## src/rtl/aoc_pkg.sv

```systemverilog
// Shared parser definitions: FSM state type, ASCII character codes, character-class helper.
// Latency: n/a (types and constants only).
// Backpressure: n/a.
package aoc_pkg;

    typedef logic [1:0] parseState_t;

    localparam parseState_t PARSE_IDLE   = 2'd0;
    localparam parseState_t PARSE_DIGITS = 2'd1;
    localparam parseState_t PARSE_EMIT   = 2'd2;

    localparam logic [7:0] ASCII_L  = 8'h4C;
    localparam logic [7:0] ASCII_R  = 8'h52;
    localparam logic [7:0] ASCII_0  = 8'h30;
    localparam logic [7:0] ASCII_9  = 8'h39;
    localparam logic [7:0] ASCII_LF = 8'h0A;
    localparam logic [7:0] ASCII_CR = 8'h0D;
    localparam logic [7:0] ASCII_SP = 8'h20;

    function automatic logic is_digit(input logic [7:0] c);
        return (c >= ASCII_0) && (c <= ASCII_9);
    endfunction

endpackage

```

## src/rtl/rotation_parser_if.sv

```systemverilog
// Byte-in / rotation-out bundle for the rotation parser (slave = parser, master = driver/consumer).
// Latency: n/a (wiring only).
// Backpressure: inValid/inReady on the byte side, rotValid/rotReady on the record side.
interface rotation_parser_if #(
    parameter int WIDTH     = 16,
    parameter int CNT_WIDTH = 16
);
    logic [7:0]           inByte;
    logic                 inValid;
    logic                 inReady;
    logic                 rotDir;
    logic [WIDTH-1:0]     rotMag;
    logic                 rotValid;
    logic                 rotReady;
    logic [CNT_WIDTH-1:0] recCount;
`ifdef ROT_PARSE_ERR_EN
    logic                 parseErr;
`endif

    modport master (
        output inByte, inValid, rotReady,
        input  inReady, rotDir, rotMag, rotValid, recCount
`ifdef ROT_PARSE_ERR_EN
        , input parseErr
`endif
    );

    modport slave (
        input  inByte, inValid, rotReady,
        output inReady, rotDir, rotMag, rotValid, recCount
`ifdef ROT_PARSE_ERR_EN
        , output parseErr
`endif
    );
endinterface

```

## src/rtl/dec_accum.sv

```systemverilog
// Decimal accumulator: clear, acc = acc*10 + digit, saturating at all-ones; tracks "any digit seen".
// Latency: one cycle from clr/dig_vld to updated acc/has_digit.
// Backpressure: none; caller qualifies dig_vld with its own handshake.
module dec_accum #(
    parameter int WIDTH = 16
) (
    input  logic             clock,
    input  logic             reset,
    input  logic             clr,
    input  logic             dig_vld,
    input  logic [3:0]       digit,
    output logic [WIDTH-1:0] acc,
    output logic             has_digit
);
    logic [WIDTH+3:0] acc_ext;
    logic [WIDTH+3:0] acc_next;

    // acc*10 as two shifts in WIDTH+4 bits, which cannot wrap even at acc = all-ones plus digit 9
    always_comb begin
        acc_ext  = {4'b0000, acc};
        acc_next = (acc_ext << 3) + (acc_ext << 1) + {{WIDTH{1'b0}}, digit};
    end

    // Once saturated, every further digit also overflows, so the value holds at all-ones
    always_ff @(posedge clock) begin
        if (reset) begin
            acc       <= '0;
            has_digit <= 1'b0;
        end else if (clr) begin
            acc       <= '0;
            has_digit <= 1'b0;
        end else if (dig_vld) begin
            has_digit <= 1'b1;
            if (|acc_next[WIDTH+3:WIDTH])
                acc <= '1;
            else
                acc <= acc_next[WIDTH-1:0];
        end
    end
endmodule

```

## src/rtl/rotation_parser.sv

```systemverilog
// Parses ASCII "L<digits>\n" / "R<digits>\n" records into (rotDir, rotMag); ROT_PARSE_ERR_EN adds sticky parseErr.
// Latency: rotValid rises the cycle after the terminating LF is accepted; recCount bumps on record transfer.
// Backpressure: inReady is low while a record is held for rotReady; rotDir/rotMag stay stable until transfer.
module rotation_parser
    import aoc_pkg::*;
#(
    parameter int WIDTH     = 16,
    parameter int CNT_WIDTH = 16
) (
    input  logic             clock,
    input  logic             reset,
    rotation_parser_if.slave bus
);
    parseState_t          state;
    parseState_t          state_nxt;
    logic                 in_rdy;
    logic                 byte_acc;
    logic                 rec_xfer;
    logic                 is_dig;
    logic                 is_lr;
    logic                 acc_clr;
    logic                 dig_vld;
    logic                 dir_ld;
    logic                 dir_q;
    logic                 has_digit;
    logic [WIDTH-1:0]     acc;
    logic [CNT_WIDTH-1:0] rec_count;
`ifdef ROT_PARSE_ERR_EN
    logic                 err_set;
    logic                 parse_err;
`endif

    assign in_rdy   = (state != PARSE_EMIT);
    assign byte_acc = bus.inValid && in_rdy;
    assign rec_xfer = (state == PARSE_EMIT) && bus.rotReady;
    assign is_dig   = is_digit(bus.inByte);
    assign is_lr    = (bus.inByte == ASCII_L) || (bus.inByte == ASCII_R);

    // Next-state and datapath controls from the current state and the accepted byte
    always_comb begin
        state_nxt = state;
        acc_clr   = 1'b0;
        dig_vld   = 1'b0;
        dir_ld    = 1'b0;
`ifdef ROT_PARSE_ERR_EN
        err_set   = 1'b0;
`endif
        case (state)
            PARSE_IDLE: begin
                if (byte_acc) begin
                    if (is_lr) begin
                        dir_ld    = 1'b1;
                        acc_clr   = 1'b1;
                        state_nxt = PARSE_DIGITS;
                    end
`ifdef ROT_PARSE_ERR_EN
                    else if ((bus.inByte != ASCII_LF) && (bus.inByte != ASCII_CR) &&
                             (bus.inByte != ASCII_SP)) begin
                        err_set = 1'b1;
                    end
`endif
                end
            end
            PARSE_DIGITS: begin
                if (byte_acc) begin
                    if (is_dig) begin
                        dig_vld = 1'b1;
                    end else if (bus.inByte == ASCII_LF) begin
                        // A bare direction letter with no digits is dropped silently
                        state_nxt = has_digit ? PARSE_EMIT : PARSE_IDLE;
                    end
`ifdef ROT_PARSE_ERR_EN
                    else if (bus.inByte != ASCII_CR) begin
                        err_set   = 1'b1;
                        state_nxt = PARSE_IDLE;
                    end
`endif
                end
            end
            PARSE_EMIT: begin
                if (rec_xfer)
                    state_nxt = PARSE_IDLE;
            end
            default: state_nxt = PARSE_IDLE;
        endcase
    end

    // FSM state register; reset wins over any same-cycle transfer
    always_ff @(posedge clock) begin
        if (reset)
            state <= PARSE_IDLE;
        else
            state <= state_nxt;
    end

    // Direction latched on the record's leading letter, held through EMIT
    always_ff @(posedge clock) begin
        if (reset)
            dir_q <= 1'b0;
        else if (dir_ld)
            dir_q <= (bus.inByte == ASCII_R);
    end

    // Saturating count of records handed downstream
    always_ff @(posedge clock) begin
        if (reset)
            rec_count <= '0;
        else if (rec_xfer && (rec_count != {CNT_WIDTH{1'b1}}))
            rec_count <= rec_count + 1'b1;
    end

`ifdef ROT_PARSE_ERR_EN
    // Sticky malformed-input flag, cleared only by reset
    always_ff @(posedge clock) begin
        if (reset)
            parse_err <= 1'b0;
        else if (err_set)
            parse_err <= 1'b1;
    end

    assign bus.parseErr = parse_err;
`endif

    dec_accum #(.WIDTH(WIDTH)) u_dec_accum (
        .clock     (clock),
        .reset     (reset),
        .clr       (acc_clr),
        .dig_vld   (dig_vld),
        .digit     (bus.inByte[3:0]),
        .acc       (acc),
        .has_digit (has_digit)
    );

    // rotMag is the accumulator register itself so the modulo stage sees it with no extra pipeline
    assign bus.inReady  = in_rdy;
    assign bus.rotValid = (state == PARSE_EMIT);
    assign bus.rotDir   = dir_q;
    assign bus.rotMag   = acc;
    assign bus.recCount = rec_count;
endmodule

```

## src/flat_wrapper.sv

```systemverilog
// flat-port wrapper written by rule: the top's interface ports become plain ports
module rotation_parser_flat import aoc_pkg::*;
#(
    parameter int WIDTH     = 16,
    parameter int CNT_WIDTH = 16
)
  (clock, reset, bus_inByte, bus_inValid, bus_rotReady, bus_inReady, bus_rotDir, bus_rotMag, bus_rotValid, bus_recCount);
  rotation_parser_if #(.WIDTH(WIDTH), .CNT_WIDTH(CNT_WIDTH)) bus_i ();
  input  logic clock;
  input  logic reset;
  input wire logic [$bits(bus_i.inByte)-1:0] bus_inByte;
  input wire logic [$bits(bus_i.inValid)-1:0] bus_inValid;
  input wire logic [$bits(bus_i.rotReady)-1:0] bus_rotReady;
  output wire logic [$bits(bus_i.inReady)-1:0] bus_inReady;
  output wire logic [$bits(bus_i.rotDir)-1:0] bus_rotDir;
  output wire logic [$bits(bus_i.rotMag)-1:0] bus_rotMag;
  output wire logic [$bits(bus_i.rotValid)-1:0] bus_rotValid;
  output wire logic [$bits(bus_i.recCount)-1:0] bus_recCount;
  assign bus_i.inByte = bus_inByte;
  assign bus_i.inValid = bus_inValid;
  assign bus_i.rotReady = bus_rotReady;
  assign bus_inReady = bus_i.inReady;
  assign bus_rotDir = bus_i.rotDir;
  assign bus_rotMag = bus_i.rotMag;
  assign bus_rotValid = bus_i.rotValid;
  assign bus_recCount = bus_i.recCount;
  rotation_parser #(.WIDTH(WIDTH), .CNT_WIDTH(CNT_WIDTH)) u_core (.clock(clock), .reset(reset), .bus(bus_i));
endmodule
```

## config.mk

```make
export PLATFORM = asap7
export DESIGN_NAME = rotation_parser_flat
export DESIGN_NICKNAME = d
export VERILOG_FILES = /design/src/rtl/aoc_pkg.sv /design/src/rtl/rotation_parser_if.sv /design/src/rtl/dec_accum.sv /design/src/rtl/rotation_parser.sv /design/src/flat_wrapper.sv
export SDC_FILE = /design/constraint.sdc
export NUM_CORES = 1
export LEC_CHECK = 0
export ABC_CLOCK_PERIOD_IN_PS = 960
export BUFFER_PORTS_ARGS = -buffer_cell BUFx3_ASAP7_75t_R
export CORE_MARGIN = 1
export CORE_UTILIZATION = 45
export CORNER = BC
export CTS_BUF_LIST = BUFx8_ASAP7_75t_R
export DETAILED_ROUTE_END_ITERATION = 8
export GPL_TIMING_DRIVEN = 0
export PLACE_DENSITY = 0.67
export SYNTH_ARGS = -nofsm -noshare
export SYNTH_HDL_FRONTEND = slang
export SYNTH_HIERARCHICAL = 1
export SYNTH_MINIMUM_KEEP_SIZE = 0
export SYNTH_SLANG_ARGS = --single-unit
```

## constraint.sdc

```tcl
# times in ps, capacitances in fF
create_clock -name clock -period 960 [get_ports clock]
set_input_delay 0 -clock clock [delete_from_list [all_inputs] [get_ports clock]]
set_output_delay 0 -clock clock [all_outputs]
set_load 3 [all_outputs]
```

# Yosys cells after proc, flatten, opt, wreduce, memory -nomap -nowiden
# Index checks and enable logic that the tools add are counted.
[classes] add_sub_neg=3 n_lt_le_gt_ge=2 n_eq_ne=13 mux=15 n_reduce_logical=9
[ops] op="adder 19 x 17 -> 20 bit" n=1
[ops] op="adder 20 x 4 -> 20 bit" n=1
[ops] op="adder 16 x 1 -> 16 bit, second input constant" n=1
[ops] op="== test 8 x 7 -> 1 bit, second input constant" n=2
[ops] op="two-way mux 16 bit" n=1
[ops] op="inequality test 16 bit, second input constant" n=1
[ops] op="two-way mux 2 bit" n=7
[ops] op="inequality test 2 x 1 -> 1 bit, second input constant" n=5
[ops] op="== test 8 x 4 -> 1 bit, second input constant" n=1
[ops] op="greater-or-equal comparator 8 x 6 -> 1 bit, second input constant" n=1
[ops] op="<= comparator 8 x 6 -> 1 bit, second input constant" n=1
[ops] op="two-way mux 1 bit" n=6
[ops] op="one-hot mux 2 bit (3 select lines)" n=1
[ops] op="AND reduction 6 bit" n=1
[ops] op="logical AND 1 bit" n=4
[ops] op="inequality test 2 bit, second input constant" n=2
[ops] op="OR reduction 4 bit" n=1
[ops] op="== test 2 x 1 -> 1 bit, second input constant" n=1
[ops] op="== test 2 bit, second input constant" n=1
[ops] op="zero test 2 bit" n=1
[ops] op="OR reduction 2 bit" n=1
[ops] op="logical OR 1 bit" n=1
[totals] reg_bits=36 input_bits=12

# Logic depth before layout (Yosys ltp)
[logic_depth] depth_word=6 ltp_mapped=15 depth_no_buf=13

# Cells and area by module
# The synthesis kept the hierarchy.
[by_module_without_submodules] module="dec_accum" instances=1 cells_per_inst=340 area_per_inst_um2=40.241
[by_module_without_submodules] module="rotation_parser" instances=1 cells_per_inst=133 area_per_inst_um2=15.499

# Worst setup path before layout
# No wires, ideal clock.
[synth_path] path_type="reg-to-reg" start="register u_core.u_dec_accum.acc[0]" end="register u_core.u_dec_accum.acc[2]" setup_ps=7.0 arrival_ps=381.0 slack_ps=572.1 stages_incl_launch_ff=13 n_path_buf=1 period_less_slack_ps=387.9 cell_sequence="DFFHQNx1 FAx1 FAx1 INVx1 OA211x2 AOI221x1 AO21x2 AOI211x1 OR5x1 AO31x2 AO211x2 BUFx6f OA21x2"
[synth_between] elab_chain_cells=4
[synth_lines] element="start, declared" line="dec_accum.sv:12" text="output logic [WIDTH-1:0] acc,"
[synth_lines] element="start signal, assigned" line="dec_accum.sv:37" text="acc <= acc_next[WIDTH-1:0];"
[synth_lines] element="adder 19 x 17 -> 20 bit (*)" line="dec_accum.sv:21" text="acc_next = (acc_ext << 3) + (acc_ext << 1) + {{WIDTH{1'b0}}, digit};"
[synth_lines] element="adder 20 x 4 -> 20 bit (*)" line="dec_accum.sv:21"
[synth_lines] element="OR reduction 4 bit" line="dec_accum.sv:34" text="if (|acc_next[WIDTH+3:WIDTH])"
[synth_lines] element="two-way mux 16 bit (*)" line="dec_accum.sv:34"
# Mark *: on every way between the ends. The rest lies on a longest branch, timed or not.
# A chain may end at the register's enable or synchronous reset.

# Final worst setup path
[layout_path] start="register u_core.u_dec_accum.acc[0]" end="register u_core.u_dec_accum.acc[6]"
# Same word-level chain as after synthesis.

==> metrics <==
ANT nets after route=0; Post-Syn Area=55.7 µm²; RSZ-0062 raised after global routing=false; Site Rows=40; P_leak=49.9 nW; clk_skew=2.09 ps; max-slew violation count=0; final hold vios=0; hpwl dp=903 µm; fmax=2320 MHz; post-synthesis async set-or-reset flop share=0%; total track usage=8.12%; HP Class=primary input to register; CTS resizes=0; number of global-route vias before repair=4086; GR Overflow Total=0; slowest CP cell=FAx1; Worst Setup End Kind=register; Req. time, crit path=993 ps; crit start category=register; fin nets=551; post-synthesis instance total=473; most used flip-flop cell after synthesis=DFFHQNx1; worst-skew pair later-pin latency=37 ps; count leader, synth=INVx1; Root Buffer=BUFx8; final RePlAce weighted congestion=0.615; Synth cell types=43; # H-tree levels=2; M4 routed WL=75 µm; dpl ws=530 ps; Final period util=45.0%; slew margin rel.=63.8%; routed len/inst=1.87 µm; syn_area_per_cell=0.118 µm²; setup TNS=0 ps; first-pass GRT wire length=1.90 mm; DRC=0; register area share after synthesis=18.8%; Max VDD drop=737 µV; Min Clock Period, post-route=432 ps; most area-hungry cell type in the Yosys netlist=DFFHQNx1; crit-path cells=FAx1 > FAx1 > INVx1 > OA211x2 > AOI221x1 > AO21x2 > AOI211x1 > OR5x1 > AO31x2 > AO211x2 > BUFx6f > OA21x2; die area=172 µm²; ranking of synthesized cells by area=DFFHQNx1 19%, OA21x2 7.9%, XNOR2x2 6.9%; CP Max Fanout=10; Yosys warnings=34; worst slew pin tran=116 ps; layout cell share with drive strength beyond 1=50.3%; # Max-Cap Violations=0; synth cell count leaders=48 x INVx1, 43 x OA21x2, 36 x DFFHQNx1, 31 x AND2x2, 30 x AND3x1; IO Port Bufs=46; Area growth, synth to finish=14.8%; Clock Pin Slew Worst Setup and Hold Paths=12 ps; Detailed Route WL=1.15 mm; via count=4313; die width=13.1 µm; die height=13.1 µm; Synth Register Bits=36; drt pass-1 iters=4; power per cell area=1780 nW/µm²; CTS Buf Count=5; Core Area=120 µm²; largest net degree at the start of global routing=12; critical setup path kind=register to register; TritonCTS Sinks=36; CP peak stage delay=96 ps; routed wire length on M3=568 µm; status=complete, no violations; maximum clock insertion buffer count=2; Pwr Total=0.000114 W; I/O pins=47; vias per inst=6.99; worst setup margin=528 ps; post-synth top area share=18.8%; M2 WL=472 µm; setup violators final=0; final core utilization=53.5%; syn_nets=488; First DRT Iteration DRCs=73; Reg2Reg Setup Slack=528 ps; Initial Util=46.6%; ant diodes=0; Most Frequent Cell on Critical Path=FAx1; CTS tree=done; data arrival time of the critical path=465 ps; Fillers=683
[worst max-delay path, delay by kind of cell, from the launching register on]
| kind | cells | cell delay, ps |
|---|---|---|
| flip-flops | 1 | 53 |
| AND/OR/NAND/NOR | 1 | 39 |
| buffers and inverters | 2 | 43 |
| adder cells (fa/ha/maj) | 2 | 134 |
| AO/OA/AOI/OAI | 7 | 151 |
[area by class of cell]
| type | instances | area, µm² | share of cell area, % |
|---|---|---|---|
| Sequential cell | 36 | 10.5 | 16.4 |
| Tap cell | 80 | 2.33 | 3.64 |
| Inverter | 58 | 2.68 | 4.19 |
| Clock buffer | 6 | 1.05 | 1.64 |
| Buffer | 32 | 3.32 | 5.19 |
| Clock inverter | 2 | 0.131 | 0.205 |
| Timing Repair Buffer | 56 | 4.75 | 7.43 |
| Multi-Input combinational cell | 347 | 39.2 | 61.3 |
[metal layers]
| metal | vias to the layer above | part of all wire (%) | track usage (%) |
|---|---|---|---|
| M4 | 35 | 6.5 | 1.54 |
| M1 | 1744 | - | - |
| M5 | 0 | 3.0 | 2.47 |
| M2 | 2335 | 41 | 18.8 |
| M7 | - | 0 | 0 |
| M6 | 0 | 0 | 0 |
| M3 | 199 | 49 | 16.5 |
[cells by family (layout without fill, tap and decap cells)]
group / after synthesis / after routing / synth area share [%]
adder cells (fa/ha/maj): 12 / 12 / 3.22
buffers and inverters: 90 / 154 / 10.8
XOR/XNOR: 42 / 42 / 12.1
AO/OA/AOI/OAI: 133 / 133 / 28.4
AND/OR/NAND/NOR: 160 / 160 / 26.7
flip-flops: 36 / 36 / 18.8
[worst paths after layout]
kind	cells after the start	start	endpoint
setup / recovery	12	u_core/u_dec_accum/acc[0]$_SDFFE_PP0P_	u_core/u_dec_accum/acc[6]$_SDFFE_PP0P_
hold reg to reg	1	u_core/bus.recCount[15]$_SDFFE_PP0P_	u_core/bus.recCount[15]$_SDFFE_PP0P_
hold / removal	5	bus_inByte[6]	u_core/bus.rotDir$_SDFFE_PP0P_
setup reg to reg	12	u_core/u_dec_accum/acc[0]$_SDFFE_PP0P_	u_core/u_dec_accum/acc[6]$_SDFFE_PP0P_
[metrics by stage]
stage	cells	cell area (µm²)	hold slack [ps]
4_1_cts	617	64.0	0.432
3_5_place_dp	599	62.1	12.4
3_3_place_gp	599	62.1	12.0
5_1_grt	617	64.0	1.78
2_1_floorplan	473	55.7	-5.27
6_report	617	64.0	1.54
[power by group]
group	switching (W)	internal (W)
Clock	0.0000213	0.0000291
Combinational	0.00000356	0.00000312
Sequential	0.00000000732	0.0000566
Total	0.0000248	0.0000889
[registers in the layout (all words and copies together), names as in the netlist]
name / cells
u_core/bus.recCount: 16
u_core/bus.rotDir: 1
u_core/state: 2
u_core/u_dec_accum/acc: 16
u_core/u_dec_accum/has_digit: 1
[placed cells by master (no fill, tap or decap), drive strengths merged, types with 11 or more instances in the layout]
cell	n
AND2	31
AND3	31
AO21	25
BUF	94
DFFHQN	36
INV	60
NAND2	11
NOR2	17
OA21	43
OAI21	23
OR2	13
OR3	29
OR4	16
XNOR2	26
XOR2	16
[what timing repair did]
action	4_1_cts	5_1_grt
setup buffers	0	0
hold endpoints to repair	7	0
hold buffers	10	0
Note: power is estimated with default switching activity, not from simulation.
